`config.mk`:
```
export PLATFORM = asap7
export DESIGN_NAME = t5_fetch
export DESIGN_NICKNAME = d
export VERILOG_FILES = /design/src/rtl/t5_fetch.sv
export SDC_FILE = /design/constraint.sdc
export NUM_CORES = 1
export LEC_CHECK = 0
export ABC_AREA = 1
export BUFFER_PORTS_ARGS = -buffer_cell BUFx2_ASAP7_75t_R
export CAP_MARGIN = 0
export CORE_MARGIN = 1.2
export CORE_UTILIZATION = 50
export CORNER = BC
export DETAILED_ROUTE_END_ITERATION = 8
export PLACE_DENSITY = 0.78
export SLEW_MARGIN = 5
export SYNTH_ARGS = -nofsm -noshare
export SYNTH_HDL_FRONTEND = slang
export SYNTH_SLANG_ARGS = --single-unit
```
`constraint.sdc`:
```
# times in ps, capacitances in fF
create_clock -name sclk -period 366 [get_ports sclk]
set_input_delay 54.9 -clock sclk [delete_from_list [all_inputs] [get_ports sclk]]
set_output_delay 54.9 -clock sclk [all_outputs]
set_load 1 [all_outputs]
```
`src/rtl/t5_fetch.sv`:
```
// Multi-hart instruction fetch unit: one PC per hart, round-robin issue of
// Wishbone classic fetches, per-hart PC redirect from the execute stage.
module t5_fetch #(
    parameter int          NHART    = 4,
    parameter int          HBITS    = 2,
    parameter logic [31:0] RESET_PC = 32'h0
) (
    input  logic             sclk,
    input  logic             srst_n,
    input  logic             sena,
    input  logic [NHART-1:0] hart_en,
    output logic [29:0]      iwb_adr,
    output logic             iwb_stb,
    output logic             iwb_wre,
    output logic [3:0]       iwb_sel,
    input  logic             iwb_ack,
    output logic [29:0]      fpc,
    output logic [HBITS-1:0] fhart,
    output logic             fvld,
    input  logic             xvld,
    input  logic [HBITS-1:0] xhart,
    input  logic [1:0]       xbra,
    input  logic [1:0]       xstb,
    input  logic [29:0]      xbpc,
    input  logic [29:0]      xpc,
    input  logic [31:0]      mtvec
);

    logic [29:0]      pc_q [NHART];
    logic [29:0]      pc_d [NHART];
    logic [NHART-1:0] pend_q, pend_d, elig;
    logic [HBITS-1:0] last_q, last_d;
    logic [HBITS-1:0] ihart_q, ihart_d;
    logic [HBITS-1:0] fhart_q, fhart_d;
    logic [HBITS-1:0] gnt, cand;
    logic [29:0]      adr_q, adr_d;
    logic [29:0]      fpc_q, fpc_d;
    logic [29:0]      redir_pc;
    logic             stb_q, stb_d;
    logic             fvld_q, fvld_d;
    logic             gnt_vld, bus_free, ack_fire;
    logic             unused_mtvec_lsbs;

    assign elig     = hart_en & ~pend_q;
    assign bus_free = ~stb_q | iwb_ack;
    assign ack_fire = stb_q & iwb_ack;

    // Walk offsets from farthest to nearest so the hart right after last_q wins.
    always_comb begin
        gnt_vld = 1'b0;
        gnt     = '0;
        cand    = '0;
        for (int k = NHART; k >= 1; k--) begin
            cand = last_q + HBITS'(k);
            if (elig[cand]) begin
                gnt_vld = 1'b1;
                gnt     = cand;
            end
        end
    end

    always_comb begin
        case ({xbra, &xstb})
            3'b110, 3'b001: redir_pc = mtvec[31:2];
            3'b100:         redir_pc = xbpc;
            default:        redir_pc = xpc;
        endcase
    end

    always_comb begin
        pc_d    = pc_q;
        pend_d  = pend_q;
        last_d  = last_q;
        adr_d   = adr_q;
        stb_d   = stb_q;
        ihart_d = ihart_q;
        fpc_d   = fpc_q;
        fhart_d = fhart_q;
        fvld_d  = fvld_q;
        if (sena) begin
            fvld_d = ack_fire;
            if (ack_fire) begin
                fpc_d   = adr_q;
                fhart_d = ihart_q;
            end
            if (bus_free) begin
                if (gnt_vld) begin
                    adr_d        = pc_q[gnt];
                    stb_d        = 1'b1;
                    ihart_d      = gnt;
                    pend_d[gnt]  = 1'b1;
                    last_d       = gnt;
                end else begin
                    stb_d = 1'b0;
                end
            end
            // Applied after the grant so a retire always clears pend.
            if (xvld) begin
                pend_d[xhart] = 1'b0;
                pc_d[xhart]   = redir_pc;
            end
        end
    end

    genvar gi;
    generate
        for (gi = 0; gi < NHART; gi++) begin : g_pc
            always_ff @(posedge sclk or negedge srst_n) begin
                if (!srst_n) pc_q[gi] <= RESET_PC[31:2];
                else         pc_q[gi] <= pc_d[gi];
            end
        end
    endgenerate

    always_ff @(posedge sclk or negedge srst_n) begin
        if (!srst_n) begin
            pend_q  <= '0;
            last_q  <= HBITS'(NHART - 1);
            adr_q   <= '0;
            stb_q   <= 1'b0;
            ihart_q <= '0;
            fpc_q   <= '0;
            fhart_q <= '0;
            fvld_q  <= 1'b0;
        end else begin
            pend_q  <= pend_d;
            last_q  <= last_d;
            adr_q   <= adr_d;
            stb_q   <= stb_d;
            ihart_q <= ihart_d;
            fpc_q   <= fpc_d;
            fhart_q <= fhart_d;
            fvld_q  <= fvld_d;
        end
    end

    assign iwb_adr = adr_q;
    assign iwb_stb = stb_q;
    assign iwb_wre = 1'b0;
    assign iwb_sel = 4'hF;
    assign fpc     = fpc_q;
    assign fhart   = fhart_q;
    assign fvld    = fvld_q;

    assign unused_mtvec_lsbs = &{1'b0, mtvec[1:0]};

endmodule

```
==> results of run 1 <==
per-stage QoR:
step / worst slack [ps] / std cells
after global placement: 52.0 / 1480
final: 42.7 / 1513
after floorplan: 126 / 1234
after CTS: 44.2 / 1512
after detailed placement: 50.1 / 1480
after global routing: 28.4 / 1513
worst max-delay path, stage by stage, from the launching register on:
cell,delay (ps)
DFFASRHQNx1,75
AOI21x1,26
INVx1,19
AOI22x1,19
INVx1,14
OA21x2,41
NAND3x2,66
INVx1,22
NAND2x1,14
AOI21x1,9
per-layer routing:
layer  share of wire  wire [um]  up-vias
M7                 0          0        -
M5             0.035        117        2
M6                 0          0        0
M4              0.14        452      107
M1                 -          -     3854
M3              0.47       1580      763
M2              0.36       1190     5897
worst max path at each step:
| stage | start | endpoint | slack (ps) |
|---|---|---|---|
| finish | last_q[0] | pend_q[2] | 43 |
| global route | last_q[0] | pend_q[2] | 28 |
| CTS | last_q[0] | pend_q[2] | 44 |
| detailed placement | last_q[0] | pend_q[2] | 50 |
| global placement | last_q[0] | iwb_adr[9] | 52 |
| floorplan | last_q[0] | iwb_adr[9] | 126 |
power groups by stage:
stage                     combinational, mW  sequential [mW]  clock, mW
after CTS                              2.23             1.35      0.673
after detailed placement               2.23             1.37          0
after floorplan                        1.92             1.33          0
after global placement                 2.20             1.36          0
after global routing                   2.34             1.37      0.700
final                                  2.23             1.35      0.671
sequential cells by signal, indices dropped and copies added, names as in the netlist:
register,cells
fhart,2
iwb_stb,1
fpc,30
last_q,2
pc_q,120
pend_q,4
fvld,1
ihart_q,2
iwb_adr,30
cell families (layout without fill, tap and decap cells):
family	Yosys count	count (layout)	synth area share
AND/OR/NAND/NOR	356	356	0.217
AO/OA/AOI/OAI	331	331	0.244
flip-flops	192	192	0.473
buffers and inverters	156	307	0.0636
other	2	197	0.000569
XOR/XNOR	2	2	0.00209
layout make-up:
class                      count  area [um2]
timing repair buffer         192        14.7
tap                          128        3.73
sequential                   192        72.8
clock inverter                 9        1.04
clock buffer                  23        4.59
multi-input combinational    689        71.2
fill                        1560         121
inverter                      83        3.69
tie                          197        8.62
repair_timing:
action,4_1_cts,5_1_grt
endpoints found under the hold margin,0,4
hold buffers,0,1
endpoints found under the setup margin,0,0
synthesized netlist by cell type, drive strengths merged, types with 2 or more instances:
cell type	number
AND2	123
AO21	39
AO32	30
AOI21	239
BUF	73
DFFASRHQN	192
INV	83
NAND2	117
NAND3	21
NOR2	92
OA21	4
OAI21	17
OR2	2
==> flow_summary.json, run 1 <==
{
  "syn2layout_area_growth_pct": 17.3,
  "p_int_mw": 2.35,
  "crit_arrival_ps": 377,
  "gr-total-overflow": 0,
  "synthArstFlopShare": 1.00,
  "gp_congestion": 0.543,
  "crit_type": "reg2reg",
  "num_io_pins": 176,
  "clk_latency_ps": 66,
  "hold_slack_ps": 10.5,
  "rows": 64,
  "synthDistinctLibCells": 29,
  "tns_ps": 0,
  "combPwrFrac": 0.525,
  "crit_required_ps": 420,
  "cts_buffers": 17,
  "yosysSeqAreaShare": 0.473,
  "synth_top_cell_by_area": "DFFASRHQNx1",
  "die_area_um2": 397,
  "hpwl_um": 2220,
  "placed_area_um2": 175,
  "powerDensity_nw_per_um2": 23600,
  "cts.sinks": 192,
  "endpoint_kind": "flip-flop",
  "avgSynthCellArea_um2": 0.148,
  "startpoint_type": "flip-flop",
  "maxSlewViolCount": 0,
  "io_buffers": 168,
  "design_area_um2": 180,
  "period_needed_ps": 323,
  "synthCells": 1039,
  "max_cap_viol_count": 0,
  "syn_area_um2": 154,
  "synth-main-ff-cell": "DFFASRHQNx1",
  "die_w_um": 19.9,
  "grt_usage": 0.105,
  "drtPass1Iterations": 4,
  "postCtsSetupRepairBufs": 0,
  "clock.fmax_mhz": 3090,
  "dr.first_iter.drc_count": 237,
  "finalHoldViolCount": 0,
  "final_util": 0.598,
  "yosys_warnings": 1,
  "use_m4": 0.0284,
  "p_sw_frac": 0.446,
  "ys_ff_latch": 192,
  "routedWlPerCell_um": 2.20,
  "grt_pass1_wl_um": 5260,
  "fin_worst_skew_ps": 5.25,
  "final_cell_mix": "AOI21x1, TIEHIx1, DFFASRHQNx1",
  "path_clk_slew_ps": 14,
  "status": "finished clean",
  "leakagePower_nw": 87.6,
  "seq_power_share": 0.318,
  "synth_top_area_frac": 0.473,
  "power.switching_mw": 1.89,
  "wirelength_um": 3340,
  "fin_crit_sh": 0.883,
  "relSlewSlack": 0.429,
  "num_antenna_cells": 0,
  "r2r_cells": 9,
  "r2r-end": "pend_q[2]",
  "max-clock-path-buffers": 2,
  "cts_resized": 0,
  "grt_pass1_vias": 9944,
  "cts-root-buf": "BUFx4",
  "r2r_setup_slack_ps": 43,
  "initial_utilization": 0.510,
  "final_common_cell": "AOI21x1",
  "min_path_type": "in2async",
  "post-route-drc-count": 0,
  "grt_max_degree": 81,
  "ys_top_cells_by_area": "DFFASRHQNx1, AOI21x1, AND2x2",
  "nNetsFinal": 1479,
  "finalPower_mw": 4.25,
  "tritoncts": "done",
  "r2r_start": "last_q[0]",
  "drive_gt1_frac": 0.266,
  "p_clk_frac": 0.158,
  "die_h_um": 19.9,
  "htreeDepth": 4,
  "busiest_layer": "M2",
  "routed_via_density": 7.02,
  "worst_slew_pin_slew_ps": 183,
  "ir_drop_uv": 16100,
  "use_m2": 0.253,
  "m3_usage": 0.207,
  "fp.coreArea_um2": 301,
  "rsz0062_at_grt": "false",
  "cp_max_fo": 22,
  "setup_viol": 0,
  "vias": 10600,
  "antenna_left": 0
}
(Power assumes the default switching activity.)
==> inputs of run 2 (changes only) <==
Settings changed: CORE_UTILIZATION 50 to 35, CTS_BUF_LIST set to BUFx16f_ASAP7_75t_R, PLACE_DENSITY 0.78 to 0.6.
==> run 2 against run 1 <==
Compared with the run above:
- the flow now finishes with violations (max-slew violations)
- clock power rose by 17%
- register-to-register slack lost 7 ps
- clock-buffer cell count fell by 6
- die area rose by 37%
- combinational power hardly changed
- largest power group unchanged
- worst setup slack got worse by 6.8 ps
==> flow_summary.json, run 2 (synthesis gave the netlist of run 1 again) <==
{
  "hpwl_um": 2390,
  "min_path_type": "in2async",
  "fillers": 2165,
  "fin_worst_skew_ps": 6.69,
  "antenna_left": 0,
  "drive_gt1_frac": 0.269,
  "post-route-drc-count": 0,
  "cts-root-buf": "BUFx16f",
  "grt_pass1_vias": 9732,
  "leakagePower_nw": 89.7,
  "worst_slack_ps": 35.9,
  "fin_crit_sh": 0.902,
  "dr.first_iter.drc_count": 212,
  "relSlewSlack": -0.0664,
  "fp.coreArea_um2": 434,
  "cts_hold_buf": 0,
  "largest_reg_flops": 120,
  "syn2layout_area_growth_pct": 19.0,
  "placed_area_um2": 176,
  "grt_usage": 0.0809,
  "endpoint_kind": "flip-flop",
  "num_antenna_cells": 0,
  "crit_required_ps": 399,
  "finalHoldViolCount": 0,
  "die_area_um2": 546,
  "final_cell_mix": "AOI21x1, TIEHIx1, DFFASRHQNx1",
  "drtPass1Iterations": 3,
  "stdcell_count": 1544,
  "gp_congestion": 0.532,
  "rsz0062_at_grt": "false",
  "placedCellCount": 1513,
  "nNetsFinal": 1485,
  "ff_latch_area_um2": 72.8,
  "routedWlPerCell_um": 2.33,
  "wl_m2_um": 1490,
  "cpPeakStageDelay_ps": 79,
  "die_h_um": 23.4,
  "tritoncts": "done",
  "cts_resized": 0,
  "crit_type": "reg2reg",
  "wirelength_um": 3600,
  "postCtsSetupRepairBufs": 0,
  "num_io_pins": 176,
  "m3_length_um": 1670,
  "period_needed_ps": 330,
  "regMostFlops": "pc_q",
  "ir_drop_uv": 7680,
  "cts.sinks": 192,
  "tns_ps": 0,
  "maxSlewViolCount": 29,
  "final_common_cell": "AOI21x1",
  "final_util": 0.421,
  "violations": "max-slew violations",
  "clock.fmax_mhz": 3030,
  "die_w_um": 23.4,
  "initial_utilization": 0.354,
  "routed_via_density": 6.88,
  "multiInputGateArea_um2": 71.2,
  "finalPower_mw": 4.39,
  "cp_max_fo": 52,
  "path_clk_slew_ps": 11,
  "cts_buffers": 17,
  "max-clock-path-buffers": 2,
  "rows": 77,
  "crit_chain": "AOI21x1 > INVx1 > AOI22x1 > INVx1 > OAI21x1 > NAND2x2 > AND2x6 > BUFx6f > NAND2x1 > AOI21x1 > AOI21x1",
  "vias": 10600,
  "startpoint_type": "flip-flop",
  "powerDensity_nw_per_um2": 24000,
  "design_area_um2": 183,
  "max_cap_viol_count": 0,
  "htreeDepth": 4,
  "cp_slowest_cell": "DFFASRHQNx1",
  "crit_arrival_ps": 363,
  "io_buffers": 168,
  "worst_slew_pin_slew_ps": 341,
  "place_ws_ps": 50.2,
  "grt_max_degree": 97,
  "crit_top_cell": "AOI21x1",
  "route.m4.wl_um": 330,
  "status": "complete, but fails checks",
  "hold_slack_ps": 15.2,
  "clk_latency_ps": 51,
  "gr-total-overflow": 0,
  "r2r_cells": 11,
  "setup_viol": 0,
  "grt_pass1_wl_um": 5470
}
## run 2: changes by cell type in the layout (fill, tap and decap cells not counted), sizes merged
cell,change
INV,+5
## run 2: worst max-delay path, delay by kind of cell (launching register included)
family                 cells  cell delay, ps
AND/OR/NAND/NOR            3              58
flip-flops                 1              79
AO/OA/AOI/OAI              5              77
buffers and inverters      3              67
## run 2: worst paths after layout
path	startpoint	end	slack, ps
min in group sclk	xpc[7]	pc_q[67]	29
worst max-delay path	last_q[0]	iwb_adr[16]	36
worst min-delay path	srst_n	fpc[5]	15
worst min register to register	ihart_q[1]	ihart_q[1]	42
worst max register to register	last_q[0]	iwb_adr[16]	36
max in group asynchronous	srst_n	fpc[28]	171
## run 2: cell type report
type,count,area share
flip-flops and latches,192,0.398
multi-input cells,689,0.389
repair buffers,198,0.0843
tie cells,197,0.0471
clock buffers,17,0.0298
well taps,154,0.0245
inverters,83,0.0202
clock inverters,14,0.00733
## run 2: metal layers
layer | share of wire | track usage
M3 | 0.46 | 0.153
M5 | 0.031 | 0.0201
M4 | 0.092 | 0.0215
M7 | 0 | 0
M6 | 0 | 0
M2 | 0.41 | 0.204
## run 2: where the power goes
group | internal [mW] | total (mW) | switching [mW]
Sequential | 1.15 | 1.35 | 0.207
Clock | 0.445 | 0.786 | 0.342
Combinational | 0.860 | 2.25 | 1.39
Total | 2.45 | 4.39 | 1.94
==> inputs of run 3 (changes only) <==
Settings changed: GPL_TIMING_DRIVEN set to 0, SLEW_MARGIN 5 to 40.
==> run 3 against run 2 <==
Compared with the run above:
- cell count up 2.9%
- utilization up 0.74 points
- via count up 3.5%
- worst setup slack better by 63 ps
- global-route usage grew 0.72 points
- the flow now finishes without violations
- largest cell class unchanged
- sequential share of layout area fell by 0.69 points
- critical path type unchanged
- combinational power up 7%
==> flow_summary.json, run 3 (synthesis gave the netlist of run 1 again) <==
{
  "fin_crit_sh": 0.730,
  "die_h_um": 23.4,
  "final_cell_mix": "AOI21x1, BUFx2, TIEHIx1",
  "r2r_start": "last_q[0]",
  "cts_buffers": 17,
  "hpwl_um": 2890,
  "regMostFlops": "pc_q",
  "period_needed_ps": 267,
  "endpoint_kind": "flip-flop",
  "maxSlewViolCount": 0,
  "r2r_setup_slack_ps": 99,
  "cts_resized": 0,
  "crit_required_ps": 399,
  "min_path_type": "in2async",
  "leakagePower_nw": 92.9,
  "largest_reg_flops": 120,
  "nNetsFinal": 1530,
  "startpoint_type": "flip-flop",
  "clk_latency_ps": 56,
  "rsz0062_at_grt": "false",
  "max-clock-path-buffers": 2,
  "routedWlPerCell_um": 2.48,
  "status": "finished clean",
  "grt_usage": 0.0882,
  "drive_gt1_frac": 0.291,
  "die_area_um2": 546,
  "finalPower_mw": 4.52,
  "fp.coreArea_um2": 434,
  "path_clk_slew_ps": 13,
  "num_antenna_cells": 0,
  "ir_drop_uv": 16200,
  "worst_slack_ps": 99.0,
  "busiest_layer": "M2",
  "wirelength_um": 3940,
  "relSlewSlack": 0.336,
  "finalHoldViolCount": 0,
  "syn2layout_area_growth_pct": 21.1,
  "grt_pass1_vias": 9975,
  "io_buffers": 168,
  "r2r_cells": 11,
  "final_util": 0.429,
  "gp_congestion": 0.570,
  "max_cap_viol_count": 0,
  "htreeDepth": 4,
  "use_m2": 0.222,
  "antenna_left": 0,
  "use_m4": 0.0211,
  "num_io_pins": 176,
  "worst_slew_pin_slew_ps": 213,
  "cp_max_fo": 10,
  "r2r-end": "iwb_adr[25]",
  "vias": 11000,
  "setup_viol": 0,
  "m3_usage": 0.170,
  "cts-root-buf": "BUFx16f",
  "hold_slack_ps": 4.64,
  "postCtsSetupRepairBufs": 0,
  "m3_length_um": 1870,
  "place_ws_ps": 94.5,
  "gr-total-overflow": 0,
  "post-route-drc-count": 0,
  "die_w_um": 23.4,
  "tritoncts": "done",
  "fin_worst_skew_ps": 10.3,
  "grt_pass1_wl_um": 5860,
  "crit_type": "reg2reg",
  "grt_max_degree": 77,
  "final_common_cell": "AOI21x1",
  "dr.first_iter.drc_count": 205,
  "initial_utilization": 0.354,
  "wl_m2_um": 1580,
  "drtPass1Iterations": 3,
  "rows": 77,
  "cts_hold_buf": 0,
  "crit_arrival_ps": 300,
  "clock.fmax_mhz": 3750,
  "cts.sinks": 192,
  "route.m4.wl_um": 395,
  "routed_via_density": 6.91,
  "powerDensity_nw_per_um2": 24300
}
==> run 3: power breakdown <==
group / total [mW] / internal [mW] / leakage (nW) / switching, mW
Sequential: 1.34 / 1.15 / 23.4 / 0.195
Combinational: 2.40 / 0.910 / 63.3 / 1.49
Clock: 0.777 / 0.443 / 6.18 / 0.335
==> run 3: per-layer routing <==
layer,up-vias,part of all wire
M7,-,0
M4,108,0.10
M1,3955,-
M5,0,0.026
M2,6260,0.40
M3,660,0.47
M6,0,0
==> run 3: area by class of cell <==
cell class	instances	area, um2
multi-input cells	689	71.1
inverters	83	3.69
clock buffers	17	5.45
well taps	154	4.49
repair buffers	170	13.0
fillers	2190	248
plain buffers	73	6.09
tie cells	197	8.62
clock inverters	14	0.977
flip-flops and latches	192	72.8
==> run 3: critical path, cell delays in order (launching register included) <==
cell and delay [ps]:
DFFASRHQNx1 54, BUFx6f 25, XOR2x2 30, OAI21x1 10
NAND2x1 12, AOI21x1 11, NAND2x1 17, NAND2x2 22
BUFx6f 25, NAND2x1 14, NAND3x1 10, NAND2x1 12
==> run 3: worst max-delay path by stage <==
| stage | end | start |
|---|---|---|
| CTS | iwb_adr[25] | last_q[0] |
| detailed placement | iwb_adr[18] | hart_en[2] |
| floorplan | iwb_adr[9] | last_q[0] |
| global route | iwb_adr[16] | last_q[0] |
| finish | iwb_adr[25] | last_q[0] |
| global placement | last_q[1] | srst_n |
==> run 3: stage by stage <==
step	std cells	cell area, um2	TNS [ps]
final	1589	186	0
after floorplan	1234	162	0
after detailed placement	1558	180	0
after CTS	1589	186	0
after global placement	1556	179	-33.7
after global routing	1589	186	0
